`src/rtl/sub3_seq.sv`:
```
// Sequential unsigned subtractor: D = A - B, three bits per clock through a
// borrow-lookahead slice. Define SUB3_SEQ_SAT_EN for a saturating (clamp-to-zero) result.
module sub3_seq #(
    parameter int unsigned WIDTH = 9
) (
    input  logic             clk,
    input  logic             rst,
    input  logic             in_valid,
    output logic             in_ready,
    input  logic [WIDTH-1:0] A,
    input  logic [WIDTH-1:0] B,
    output logic             out_valid,
    input  logic             out_ready,
    output logic [WIDTH-1:0] D,
    output logic             borrow_out,
    output logic             zero
);

    localparam int unsigned N  = WIDTH / 3;
    localparam int unsigned KW = (N > 1) ? $clog2(N) : 1;

    localparam logic [1:0] S_IDLE = 2'd0;
    localparam logic [1:0] S_RUN  = 2'd1;
    localparam logic [1:0] S_DONE = 2'd2;

    logic [1:0]       state_q, state_d;
    logic [KW-1:0]    k_q, k_d;
    logic [WIDTH-1:0] a_q, a_d;
    logic [WIDTH-1:0] b_q, b_d;
    logic             carry_q, carry_d;
    logic [WIDTH-1:0] d_q, d_d;
    logic             borrow_q, borrow_d;
    logic             zero_q, zero_d;
    logic             in_ready_q, in_ready_d;
    logic             out_valid_q, out_valid_d;

    logic [2:0]       a_sl_c, b_sl_c, nb_c, g_c, p_c, s_c;
    logic [3:0]       c_c;
    logic             last_c;
    logic [WIDTH-1:0] d_ins_c;

    // Select the active 3-bit slice of each operand
    always_comb begin
        a_sl_c = '0;
        b_sl_c = '0;
        for (int unsigned i = 0; i < N; i++) begin
            if (k_q == KW'(i)) begin
                a_sl_c = a_q[3*i +: 3];
                b_sl_c = b_q[3*i +: 3];
            end
        end
        last_c = (k_q == KW'(N - 1));
    end

    // Lookahead slice: A + ~B + carry, carry-out computed from g/p, not rippled
    always_comb begin
        nb_c   = ~b_sl_c;
        g_c    = a_sl_c & nb_c;
        p_c    = a_sl_c ^ nb_c;
        c_c[0] = carry_q;
        c_c[1] = g_c[0] | (p_c[0] & carry_q);
        c_c[2] = g_c[1] | (p_c[1] & g_c[0]) | (p_c[1] & p_c[0] & carry_q);
        c_c[3] = g_c[2] | (p_c[2] & g_c[1]) | (p_c[2] & p_c[1] & g_c[0])
               | (p_c[2] & p_c[1] & p_c[0] & carry_q);
        s_c    = p_c ^ c_c[2:0];
    end

    // Current result with the active slice overwritten by the slice sum
    always_comb begin
        d_ins_c = d_q;
        for (int unsigned i = 0; i < N; i++) begin
            if (k_q == KW'(i)) begin
                d_ins_c[3*i +: 3] = s_c;
            end
        end
    end

    // Next-state and output logic
    always_comb begin
        state_d     = state_q;
        k_d         = k_q;
        a_d         = a_q;
        b_d         = b_q;
        carry_d     = carry_q;
        d_d         = d_q;
        borrow_d    = borrow_q;
        zero_d      = zero_q;
        in_ready_d  = in_ready_q;
        out_valid_d = out_valid_q;

        case (state_q)
            S_IDLE: begin
                if (in_valid) begin
                    a_d        = A;
                    b_d        = B;
                    k_d        = '0;
                    carry_d    = 1'b1;
                    d_d        = '0;
                    borrow_d   = 1'b0;
                    zero_d     = 1'b0;
                    in_ready_d = 1'b0;
                    state_d    = S_RUN;
                end
            end
            S_RUN: begin
                d_d     = d_ins_c;
                carry_d = c_c[3];
                k_d     = k_q + KW'(1);
                if (last_c) begin
                    k_d         = '0;
                    borrow_d    = ~c_c[3];
                    out_valid_d = 1'b1;
                    state_d     = S_DONE;
`ifdef SUB3_SEQ_SAT_EN
                    // Underflow clamps to zero; borrow still reports it
                    d_d    = c_c[3] ? d_ins_c : '0;
                    zero_d = ~c_c[3] | (d_ins_c == '0);
`else
                    zero_d = (d_ins_c == '0);
`endif
                end
            end
            S_DONE: begin
                if (out_ready) begin
                    out_valid_d = 1'b0;
                    in_ready_d  = 1'b1;
                    state_d     = S_IDLE;
                end
            end
            default: begin
                out_valid_d = 1'b0;
                in_ready_d  = 1'b1;
                state_d     = S_IDLE;
            end
        endcase
    end

    // State register, synchronous reset
    always_ff @(posedge clk) begin
        if (rst) begin
            state_q     <= S_IDLE;
            k_q         <= '0;
            a_q         <= '0;
            b_q         <= '0;
            carry_q     <= 1'b0;
            d_q         <= '0;
            borrow_q    <= 1'b0;
            zero_q      <= 1'b0;
            in_ready_q  <= 1'b1;
            out_valid_q <= 1'b0;
        end else begin
            state_q     <= state_d;
            k_q         <= k_d;
            a_q         <= a_d;
            b_q         <= b_d;
            carry_q     <= carry_d;
            d_q         <= d_d;
            borrow_q    <= borrow_d;
            zero_q      <= zero_d;
            in_ready_q  <= in_ready_d;
            out_valid_q <= out_valid_d;
        end
    end

    assign in_ready   = in_ready_q;
    assign out_valid  = out_valid_q;
    assign D          = d_q;
    assign borrow_out = borrow_q;
    assign zero       = zero_q;

endmodule

```
`config.mk`:
```
export PLATFORM = ihp-sg13g2
export DESIGN_NAME = sub3_seq
export DESIGN_NICKNAME = d
export VERILOG_FILES = /design/src/rtl/sub3_seq.sv
export SDC_FILE = /design/constraint.sdc
export NUM_CORES = 1
export LEC_CHECK = 0
export ABC_AREA = 1
export BUFFER_PORTS_ARGS = -buffer_cell sg13g2_buf_4
export CAP_MARGIN = 40
export CORE_MARGIN = 25
export CORE_UTILIZATION = 51
export DETAILED_ROUTE_END_ITERATION = 12
export PLACE_DENSITY_LB_ADDON = 0.05
export SKIP_CTS_REPAIR_TIMING = 1
export SLEW_MARGIN = 20
export SYNTH_ARGS = -nofsm -noshare
export SYNTH_HDL_FRONTEND = slang
export SYNTH_SLANG_ARGS = --single-unit
```
`constraint.sdc`:
```
create_clock -name clk -period 1.45 [get_ports clk]
set_clock_uncertainty 0.15 [all_clocks]
set_input_delay 0.0725 -clock clk [delete_from_list [all_inputs] [get_ports clk]]
set_output_delay 0.0725 -clock clk [all_outputs]
set_load 0.005 [all_outputs]
```
`ihp-sg13g2_excerpts/config.mk`:
```
# Excerpt of ihp-sg13g2/config.mk
# The design's config.mk overrides what is set with ?=.
export DONT_USE_CELLS += \
sg13g2_lgcp_1 \
sg13g2_sighold \
sg13g2_slgcp_1 \
sg13g2_dfrbp_2
export MIN_ROUTING_LAYER    ?= Metal2
export MAX_ROUTING_LAYER    ?= Metal5
```
`ihp-sg13g2_excerpts/tech.lef`:
```
# Excerpt of ihp-sg13g2/lef/sg13g2_tech.lef
LAYER Metal1
  TYPE ROUTING ;
  DIRECTION HORIZONTAL ;
  PITCH 0.42 ;
  WIDTH 0.16 ;
END Metal1
LAYER Metal2
  TYPE ROUTING ;
  DIRECTION VERTICAL ;
  PITCH 0.48 ;
  WIDTH 0.20 ;
END Metal2
LAYER Metal3
  TYPE ROUTING ;
  DIRECTION HORIZONTAL ;
  PITCH 0.42 ;
  WIDTH 0.20 ;
END Metal3
LAYER Metal4
  TYPE ROUTING ;
  DIRECTION VERTICAL ;
  PITCH 0.48 ;
  WIDTH 0.20 ;
END Metal4
LAYER Metal5
  TYPE ROUTING ;
  DIRECTION HORIZONTAL ;
  PITCH 0.42 ;
  WIDTH 0.20 ;
END Metal5
# Excerpt of ihp-sg13g2/lef/sg13g2_stdcell.lef
SITE CoreSite
  CLASS CORE ;
  SIZE 0.48 BY 3.78 ;
END CoreSite
```
`ihp-sg13g2_excerpts/setRC.tcl`:
```
# Excerpt of ihp-sg13g2/setRC.tcl
# Resistance in kohm and capacitance in pF, per um of wire. Final timing uses extracted values instead.
set_layer_rc -layer Metal2 -resistance 2.53519E-03 -capacitance 1.69121E-04
set_layer_rc -layer Metal3 -resistance 1.54329E-03 -capacitance 1.82832E-04
set_layer_rc -layer Metal4 -resistance 6.31424E-04 -capacitance 1.66454E-04
set_layer_rc -layer Metal5 -resistance 6.84051E-04 -capacitance 8.57431E-05
set_wire_rc -signal -resistance 2.07259E-03 -capacitance 1.73072E-04
set_wire_rc -clock -resistance 2.48603E-03 -capacitance 1.44812E-04
```
`ihp-sg13g2_excerpts/cells.lib`:
```
/* Excerpt of the cell library that the flow read, with its values unchanged. It holds, for a
   selection of cell families, the type with the most total area after synthesis of the first run.
   It also covers part of the worst setup path after layout of the first run. Some of that path's
   arcs have their delay table, with only the index points near the path's slews and loads.
   Everything else is left out. */
/* ihp-sg13g2/lib/sg13g2_stdcell_typ_1p20V_25C.lib */
library (sg13g2_stdcell_typ_1p20V_25C) {
  delay_model : table_lookup;
  capacitive_load_unit (1,pf);
  leakage_power_unit : "1pW";
  time_unit : "1ns";
  voltage_unit : "1V";
  input_threshold_pct_fall : 50;
  input_threshold_pct_rise : 50;
  nom_temperature : 25;
  nom_voltage : 1.2;
  output_threshold_pct_fall : 50;
  output_threshold_pct_rise : 50;
  slew_lower_threshold_pct_fall : 20;
  slew_lower_threshold_pct_rise : 20;
  slew_upper_threshold_pct_fall : 80;
  slew_upper_threshold_pct_rise : 80;
  operating_conditions (sg13g2_stdcell_typ_1p20V_25C) {
    process : 1;
    temperature : 25;
    voltage : 1.2;
  }
  lu_table_template (TIMING_DELAY_7x7ds1) {
    variable_1 : input_net_transition;
    variable_2 : total_output_net_capacitance;
  }
  cell (sg13g2_a21oi_1) {
    area : 9.072;
    cell_leakage_power : 114.477;
    pin (Y) {
      direction : "output";
      function : "!((A1*A2)+B1)";
      max_capacitance : 0.3;
    }
    pin (A1) {
      direction : "input";
      capacitance : 0.00301392;
      rise_capacitance : 0.00298592;
      fall_capacitance : 0.00304192;
    }
    pin (A2) {
      direction : "input";
      capacitance : 0.00304949;
      rise_capacitance : 0.00309582;
      fall_capacitance : 0.00300316;
    }
    pin (B1) {
      direction : "input";
      capacitance : 0.00287829;
      rise_capacitance : 0.0029488;
      fall_capacitance : 0.00280779;
    }
  }
  cell (sg13g2_a21oi_2) {
    area : 14.5152;
    pin (Y) {
      direction : "output";
      function : "!((A1*A2)+B1)";
      max_capacitance : 0.6;
      timing () {
        related_pin : "A1";
        timing_sense : negative_unate;
        timing_type : combinational;
        cell_rise (TIMING_DELAY_7x7ds1) {
          index_1 ("0.0186, 0.0966");
          index_2 ("0.001, 0.0468");
          values ( \
            "0.0426892, 0.17852", \
            "0.0672979, 0.210893" \
          );
        }
      }
    }
    pin (A1) {
      direction : "input";
      capacitance : 0.00581304;
      rise_capacitance : 0.00575811;
      fall_capacitance : 0.00586796;
    }
    pin (A2) {
      direction : "input";
      capacitance : 0.00608028;
      rise_capacitance : 0.00617136;
      fall_capacitance : 0.0059892;
    }
    pin (B1) {
      direction : "input";
      capacitance : 0.00564011;
      rise_capacitance : 0.00578165;
      fall_capacitance : 0.00549856;
    }
  }
  cell (sg13g2_buf_1) {
    area : 7.2576;
    pin (X) {
      direction : "output";
      function : "A";
      max_capacitance : 0.3;
      timing () {
        related_pin : "A";
        timing_sense : positive_unate;
        timing_type : combinational;
        cell_rise (TIMING_DELAY_7x7ds1) {
          index_1 ("0.0186, 0.0966, 0.174");
          index_2 ("0.001, 0.0234");
          values ( \
            "0.0497009, 0.115315", \
            "0.0829743, 0.149228", \
            "0.103788, 0.170779" \
          );
        }
      }
    }
    pin (A) {
      direction : "input";
      capacitance : 0.00226339;
      rise_capacitance : 0.00229273;
      fall_capacitance : 0.00223405;
    }
  }
  cell (sg13g2_dfrbpq_1) {
    area : 48.9888;
    cell_leakage_power : 510.516;
    pin (Q) {
      direction : "output";
      function : "IQ";
      max_capacitance : 0.3;
    }
    pin (CLK) {
      direction : "input";
      capacitance : 0.00276968;
      rise_capacitance : 0.00296935;
      fall_capacitance : 0.00253673;
    }
    pin (D) {
      direction : "input";
      capacitance : 0.00141962;
      rise_capacitance : 0.00140953;
      fall_capacitance : 0.00142972;
    }
    pin (RESET_B) {
      direction : "input";
      capacitance : 0.00508666;
      rise_capacitance : 0.00509659;
      fall_capacitance : 0.00507838;
    }
    ff (IQ,IQN) {
      clear : "RESET_B'";
      clocked_on : "CLK";
      next_state : "D";
    }
  }
  cell (sg13g2_dfrbpq_2) {
    area : 50.8032;
    pin (Q) {
      direction : "output";
      function : "IQ";
      max_capacitance : 0.6;
      timing () {
        related_pin : "CLK";
        timing_sense : non_unate;
        timing_type : rising_edge;
        cell_rise (TIMING_DELAY_7x7ds1) {
          index_1 ("0.0186, 0.0966");
          index_2 ("0.001, 0.0468, 0.078");
          values ( \
            "0.167479, 0.239245, 0.282804", \
            "0.205028, 0.276785, 0.320311" \
          );
        }
      }
    }
    pin (CLK) {
      direction : "input";
      capacitance : 0.00277906;
      rise_capacitance : 0.00297907;
      fall_capacitance : 0.00254571;
    }
    pin (D) {
      direction : "input";
      capacitance : 0.00142328;
      rise_capacitance : 0.00141333;
      fall_capacitance : 0.00143324;
    }
    pin (RESET_B) {
      direction : "input";
      capacitance : 0.00513072;
      rise_capacitance : 0.00514108;
      fall_capacitance : 0.00512209;
    }
    ff (IQ,IQN) {
      clear : "RESET_B'";
      clocked_on : "CLK";
      next_state : "D";
    }
  }
  cell (sg13g2_nand2_1) {
    area : 7.2576;
    cell_leakage_power : 81.2456;
    pin (Y) {
      direction : "output";
      function : "!(A*B)";
      max_capacitance : 0.3;
    }
    pin (A) {
      direction : "input";
      capacitance : 0.00288593;
      rise_capacitance : 0.00292764;
      fall_capacitance : 0.00284422;
    }
    pin (B) {
      direction : "input";
      capacitance : 0.00297812;
      rise_capacitance : 0.00309603;
      fall_capacitance : 0.0028602;
    }
  }
  cell (sg13g2_nand3_1) {
    area : 9.072;
    pin (Y) {
      direction : "output";
      function : "!(A*B*C)";
      max_capacitance : 0.3;
      timing () {
        related_pin : "B";
        timing_sense : negative_unate;
        timing_type : combinational;
        cell_rise (TIMING_DELAY_7x7ds1) {
          index_1 ("0.0186, 0.0966, 0.174");
          index_2 ("0.001, 0.0234");
          values ( \
            "0.0295372, 0.0930953", \
            "0.057047, 0.136423", \
            "0.0721303, 0.171405" \
          );
        }
      }
    }
    pin (A) {
      direction : "input";
      capacitance : 0.00287977;
      rise_capacitance : 0.00291574;
      fall_capacitance : 0.0028438;
    }
    pin (B) {
      direction : "input";
      capacitance : 0.00300949;
      rise_capacitance : 0.00311491;
      fall_capacitance : 0.00290407;
    }
    pin (C) {
      direction : "input";
      capacitance : 0.00297917;
      rise_capacitance : 0.00310025;
      fall_capacitance : 0.00285809;
    }
  }
  cell (sg13g2_xor2_1) {
    area : 14.5152;
    pin (X) {
      direction : "output";
      function : "(A^B)";
      max_capacitance : 0.3;
      timing () {
        related_pin : "A";
        timing_sense : non_unate;
        timing_type : combinational;
        cell_rise (TIMING_DELAY_7x7ds1) {
          index_1 ("0.0966, 0.174");
          index_2 ("0.001, 0.0234");
          values ( \
            "0.0873396, 0.223767", \
            "0.10485, 0.25163" \
          );
        }
      }
    }
    pin (A) {
      direction : "input";
      capacitance : 0.00574527;
      rise_capacitance : 0.00581365;
      fall_capacitance : 0.00567688;
    }
    pin (B) {
      direction : "input";
      capacitance : 0.00513561;
      rise_capacitance : 0.00521677;
      fall_capacitance : 0.00505445;
    }
  }
}
```
* Use of the excerpt's cells after synthesis of the first run *
cells by type
  library cell      count  area (sq um)
  dfrbpq_1          36     1763.6
  nand2_1           55     399.2
  a21oi_1           35     317.5
  nand3_1           16     145.2
  buf_1             9      65.3
  a21oi_2           1      14.5
  xor2_1            1      14.5
  other types (15)  101    836.3
  all cells         254    3556.1

* Worst setup path after layout of the first run, arc by arc *
With extracted wires. A load is pins plus wire; the timer also models wire resistance, so a delay can differ from the table's value at that load.

launch
  path type = register to register
  launch clock arrival = 0.2247 ns

arcs
  library cell  pins      edges         wire delay to the input (ns)  input transition (ns)  load capacitance (pF)  cell delay (ns)
  dfrbpq_2      CLK -> Q  rise -> rise  0.0000                        0.0391                 0.0332                 0.2274
  buf_1         A -> X    rise -> rise  0.0007                        0.0781                 0.0135                 0.1118
  nor2_2        A -> Y    rise -> fall  0.0001                        0.0639                 0.0069                 0.0479
  buf_1         A -> X    fall -> fall  0.0000                        0.0299                 0.0126                 0.0861
  nand2_1       A -> Y    fall -> rise  0.0003                        0.0478                 0.0061                 0.0470
  nand3_1       C -> Y    rise -> fall  0.0001                        0.0402                 0.0124                 0.1340
  xor2_1        A -> X    fall -> rise  0.0001                        0.1222                 0.0181                 0.1994
  nand2_2       A -> Y    rise -> fall  0.0005                        0.1824                 0.0166                 0.1116
  nand3_1       B -> Y    fall -> rise  0.0002                        0.0848                 0.0094                 0.0815
  nand2_2       A -> Y    rise -> fall  0.0001                        0.0634                 0.0140                 0.0715
  nor2_2        A -> Y    fall -> rise  0.0002                        0.0583                 0.0084                 0.0747
  nand2_2       A -> Y    rise -> fall  0.0001                        0.0551                 0.0072                 0.0525
  a21oi_2       A1 -> Y   fall -> rise  0.0000                        0.0391                 0.0020                 0.0522

end of the path
  arrival = 1.5249 ns
  data required time = 1.4096 ns
  setup slack = -0.1153 ns

==> results of run 1 <==
metal layers:
| metal | share of wire | global-route usage | vias up |
|---|---|---|---|
| Metal3 | 0.41 | 0.08920 | 21 |
| Metal1 | - | - | 1102 |
| Metal4 | 0.014 | 0 | 0 |
| Metal2 | 0.57 | 0.1385 | 811 |
| Metal5 | 0 | 0 | - |
tightest hold or removal path, cell delays in order:
cell      delay [ns]
buf_4           0.06
nand2b_1        0.09
nand3_1         0.05
a22oi_1         0.05
nand2_1         0.04
cell usage after synthesis, drive strengths merged:
master  instances
xnor2           1
nor2           22
buf             9
tiehi           1
nor2b           6
o21ai          21
nand2          64
xor2            1
nand3          16
inv            32
a22oi           3
dfrbpq         36
a221oi          2
nand2b          2
nor3            2
a21oi          36
registers in the layout, indices dropped and copies added (netlist names):
name,count
D,9
a_q,9
b_q,9
k_q,2
state_q,2
borrow_out,1
carry_q,1
in_ready,1
out_valid,1
zero,1
cells by family after synthesis:
logic type	count (synthesis)	share of synthesized area
XOR/XNOR	2	0.008164
AO/OA/AOI/OAI	62	0.1643
buffers and inverters	41	0.07092
other	1	0.002041
flip-flops	36	0.4959
AND/OR/NAND/NOR	112	0.2587
power groups by stage:
stage	Clock [W]	Sequential [W]	Combinational, W
final	0.000467	0.00144	0.000383
after global routing	0.000531	0.00145	0.000427
after CTS	0.000478	0.00144	0.000332
after detailed placement	0	0.00146	0.000327
after global placement	0	0.00145	0.000322
after floorplan	0	0.00145	0.000199
cell type report:
cell class,instances,share of cell area
Clock inverter,4,0.004221
Clock buffer,9,0.02533
Sequential cell,36,0.3426
Timing Repair Buffer,104,0.2329
Multi-Input combinational cell,176,0.3081
Inverter,32,0.03623
Tie cell,36,0.05065
worst max-delay path by stage:
| stage | startpoint | end | slack [ns] | depth (start not counted) |
|---|---|---|---|---|
| after floorplan | k_q[0] | zero | 0.004 | 14 |
| after global placement | k_q[0] | zero | -0.10 | 14 |
| after detailed placement | k_q[0] | zero | -0.14 | 14 |
| after CTS | k_q[0] | zero | -0.16 | 14 |
| after global routing | k_q[0] | zero | -0.24 | 14 |
| final | k_q[1] | zero | -0.12 | 12 |
through the flow:
| step | hold WS, ns | total power [W] | setup TNS [ns] | instances | setup WS, ns |
|---|---|---|---|---|---|
| 2_1_floorplan | 0.06346 | 0.001647 | 0 | 289 | 0.003571 |
| 5_1_grt | 0.05338 | 0.002404 | -1.512 | 397 | -0.2374 |
| 3_5_place_dp | 0.07904 | 0.001783 | -0.4022 | 359 | -0.1435 |
| 6_report | 0.04663 | 0.002291 | -0.3923 | 397 | -0.1153 |
| 3_3_place_gp | 0.07716 | 0.001776 | -0.2636 | 359 | -0.1042 |
| 4_1_cts | -0.1599 | 0.002250 | -0.7779 | 372 | -0.1601 |
layout by cell type (no fill, tap or decap), types with 2 or more instances in the layout:
master	n
a221oi_1	2
o21ai_1	21
buf_4	43
nor2b_1	4
nor2_1	12
tiehi	36
buf_1	48
dfrbpq_1	34
dlygate4sd3_1	20
a22oi_1	3
dfrbpq_2	2
nand3_1	16
inv_1	33
a21oi_2	2
nor2_2	10
inv_4	2
nand2_2	17
nand2_1	47
a21oi_1	34
nor3_1	2
nor2b_2	2
==> impl_metrics.tcl, run 1 <==
set metrics [dict create \
    synth_top_area_cell "dfrbpq_1" \
    grt_max_degree 9 \
    wl_metal4_um 102 \
    status "finished with violations" \
    ys_warn_count 1 \
    clkPwrFrac 0.204 \
    crit_chain "buf_1 -> nor2_2 -> buf_1 -> nand2_1 -> nand3_1 -> xor2_1 -> nand2_2 -> nand3_1 -> nand2_2 -> nor2_2 -> nand2_2 -> a21oi_2" \
    grt_antenna_before_repair 0 \
    cp.arrival_ns 1.52 \
    critPathTopFamily "simple AND/OR/NAND/NOR gates" \
    cap_violations 0 \
    n_fill_cell 284 \
    r2r-start "k_q[1]" \
    die_x_um 133.5 \
    routabilityCongestion 0.4844 \
    grt.total_usage 0.05555 \
    min_to "in_ready" \
    leakagePower_nw 127.6 \
    dpl_cell_area_mm2 0.004567 \
    reg2regPathDepth 12 \
    nWellTaps 0 \
    finalCritPeriodShare 1.079 \
    final_antenna_net_count 0 \
    port-buffer-count 34 \
    design.die.area_mm2 0.01782 \
    cp_common_cell "nand2_2" \
    worst_setup_path_start_kind "flip-flop" \
    totalWireLength_um 7244 \
    hold_path_class "input pin to flip-flop" \
    setup-violations-final 6 \
    synth_area_per_cell_um2 14.00 \
    design_area_mm2 0.005158 \
    drt_first_iter_violations 55 \
    seqCellArea_mm2 0.001767 \
    crit_slowest_cell "dfrbpq_2" \
    grt_pass1_vias 1906 \
    vias 1934 \
    grt_pass1_wl_um 11190 \
    synth_seq_cells 36 \
    min_delay_path_depth 5 \
    synth_top_area_frac 0.4959 \
    final_core_util 0.7825 \
    die_h_um 133.5 \
    drv_fanout 0 \
    clk_latency_ns 0.23 \
    reg2reg_slack_ns -0.12 \
    wl_metal3_um 2999 \
    yosys-top-cells-area "dfrbpq_1 50%, nand2_1 11%, a21oi_1 8.9%" \
    yosysUniqueCellTypes 22 \
    h-tree-depth 3 \
    layout.nets 417 \
    worst_pin_slew_ns 0.2236 \
    top_level_ports 35 \
    cp_num_buf_inv 2 \
    multiInputGateArea_mm2 0.001589 \
    hold_violations 0 \
    n_antenna_cell 0 \
    crit_type "flip-flop to flip-flop" \
    cp_slowest_stage_delay_ns 0.23 \
    clkSinkCount 36 \
    path_clk_slew_ns 0.04 \
    ir_worst_vdd_v 0.007135 \
    min_period_ns 1.565 \
    fmax_mhz 638.9 \
    cts.path.max_buffers 2 \
    slew_violations 0 \
    cts_buffers 9 \
    initial_core_util 0.5395 \
    violations "setup timing" \
    critPathMaxFanout 5 \
    r2r_end "zero" \
    cellPowerDensity_mw_per_mm2 444.1 \
    worst_slack_ns -0.1153 \
    pwr-share-comb 0.167 \
    post-route-drc-count 0 \
    pwr-share-seq 0.629 \
    rsz0062_at_grt "true" \
    cts_root_buffer "buf_4" \
    synth_cells 254 \
    p_sw_frac 0.2005 \
    coreArea_mm2 0.006592 \
    hold_start "in_valid" \
    p_switching_w 0.0004593 \
    syn_to_final_growth_pct 45.05 \
    rows 21 \
    viasPerCell 4.872 \
    wl_metal2_um 4141 \
    grt-ovfl-total 0 \
    required_ns 1.41 \
    power.internal_w 0.001832 \
    drive_above_1_share 0.2065 \
    seq_area_frac_synth 0.4959 \
    dpl.hpwl_um 5403 \
    critPathCaptureType "flip-flop" \
    netlist_area_mm2 0.003556 \
    relSlewSlack 0.9108 \
    firstDrtPassIters 4 \
    cts_tree "built" \
    post_drt_wl_per_cell_um 18.25 \
]
Note: power is estimated with default switching activity, not from simulation.
==> run 2: changes to the inputs <==
CORE_MARGIN = default   (was 25)
==> impl_metrics.tcl, run 2 (synthesis results as in run 1) <==
set metrics [dict create \
    path_clk_slew_ns 0.04 \
    syn_to_final_growth_pct 47.19 \
    grt_pass1_wl_um 11210 \
    required_ns 1.40 \
    min_period_ns 1.589 \
    ir_worst_vdd_v 0.006123 \
    die_x_um 118.5 \
    n_fill_cell 285 \
    drive_above_1_share 0.2099 \
    die_h_um 118.5 \
    crit_type "flip-flop to flip-flop" \
    clk_latency_ns 0.22 \
    top_level_ports 35 \
    coreArea_mm2 0.006592 \
    clkSinkCount 36 \
    firstDrtPassIters 4 \
    routabilityCongestion 0.4742 \
    fmax_mhz 629.2 \
    grt-ovfl-total 0 \
    grt_max_degree 9 \
    relSlewSlack 0.9230 \
    final_cell_mix "52 x buf_1, 50 x nand2_1, 43 x buf_4" \
    leakagePower_nw 121.9 \
    worst_pin_slew_ns 0.1930 \
    cts_tree "built" \
    nWellTaps 0 \
    cellPowerDensity_mw_per_mm2 447.0 \
    design_area_mm2 0.005235 \
    grt_antenna_before_repair 0 \
    vias 2028 \
    critPathCaptureType "flip-flop" \
    initial_core_util 0.5395 \
    cp.arrival_ns 1.54 \
    dpl.hpwl_um 5439 \
    n_antenna_cell 0 \
    rows 21 \
    grt.total_usage 0.07184 \
    drv_fanout 0 \
    status "finished with violations" \
    rsz0062_at_grt "true" \
    final_antenna_net_count 0 \
    viasPerCell 5.007 \
    dpl_cell_area_mm2 0.004587 \
    post-route-drc-count 0 \
    finalCritPeriodShare 1.096 \
    port-buffer-count 34 \
    h-tree-depth 3 \
    totalWireLength_um 7244 \
    grt_pass1_vias 1981 \
    critPathMaxFanout 5 \
    layout.nets 422 \
    slew_violations 0 \
    cts.path.max_buffers 2 \
    cts_buffers 9 \
    layout_commonest_cell "buf_1" \
    setup-violations-final 10 \
    cap_violations 0 \
    hold_violations 0 \
    fin_tns_setup_ns -0.5863 \
    worst_slack_ns -0.1394 \
    design.die.area_mm2 0.01404 \
    reg2reg_slack_ns -0.14 \
    violations "setup timing" \
    cts_root_buffer "buf_4" \
    worst_setup_path_start_kind "flip-flop" \
    hold_path_class "input pin to flip-flop" \
    post_drt_wl_per_cell_um 17.89 \
    drt_first_iter_violations 99 \
]
-- run 2: layout make-up --
type | instances | area (um^2) | share of cell area
Sequential cell | 36 | 1767 | 0.3376
Clock inverter | 4 | 21.77 | 0.004159
Multi-Input combinational cell | 176 | 1584 | 0.3026
Inverter | 32 | 188.7 | 0.03605
Clock buffer | 12 | 152.4 | 0.02912
Timing Repair Buffer | 109 | 1259 | 0.2406
Tie cell | 36 | 261.3 | 0.04991
-- run 2: report_power, final --
part	internal (W)	switching, W
Clock	0.000259	0.000240
Combinational	0.000188	0.000210
Sequential	0.00142	0.0000267
-- run 2: final timing paths --
path                from  endpoint  depth (start not counted)
setup / recovery  k_q[1]      zero                         15
hold / removal       rst      zero                          3
setup reg to reg  k_q[1]      zero                         15
hold reg to reg   b_q[1]    b_q[1]                          2
-- run 2: layer usage --
metal	GRT usage	up-vias	wire length [um]
Metal4	0	0	229
Metal2	0.1870	876	4043
Metal3	0.1099	45	2972
Metal1	-	1107	-
Metal5	0	-	0
-- run 2: stage by stage --
step / instances / utilization / hold slack (ns) / total power [W] / worst slack (ns)
after CTS: 375 / 0.7223 / -0.1550 / 0.002285 / -0.1882
after global routing: 405 / 0.7941 / 0.02979 / 0.002445 / -0.2430
final: 405 / 0.7941 / 0.02362 / 0.002340 / -0.1394
after detailed placement: 359 / 0.6958 / 0.09071 / 0.001787 / -0.1443
after floorplan: 289 / - / 0.06346 / 0.001647 / 0.003571
after global placement: 359 / 0.6958 / 0.08658 / 0.001779 / -0.09735
-- run 2: critical path, stage by stage, from the launching register on --
cell and delay [ns]:
dfrbpq_2 0.23, inv_4 0.05, nor2_2 0.12, nand2_2 0.08
nor2b_2 0.10, nor2_2 0.10, inv_2 0.05, o21ai_1 0.05
nand2_2 0.11, nand3_1 0.06, nand2_1 0.08, nor2_2 0.07
nand2_1 0.07, nor2_2 0.06, nand2_2 0.05, a21oi_2 0.05
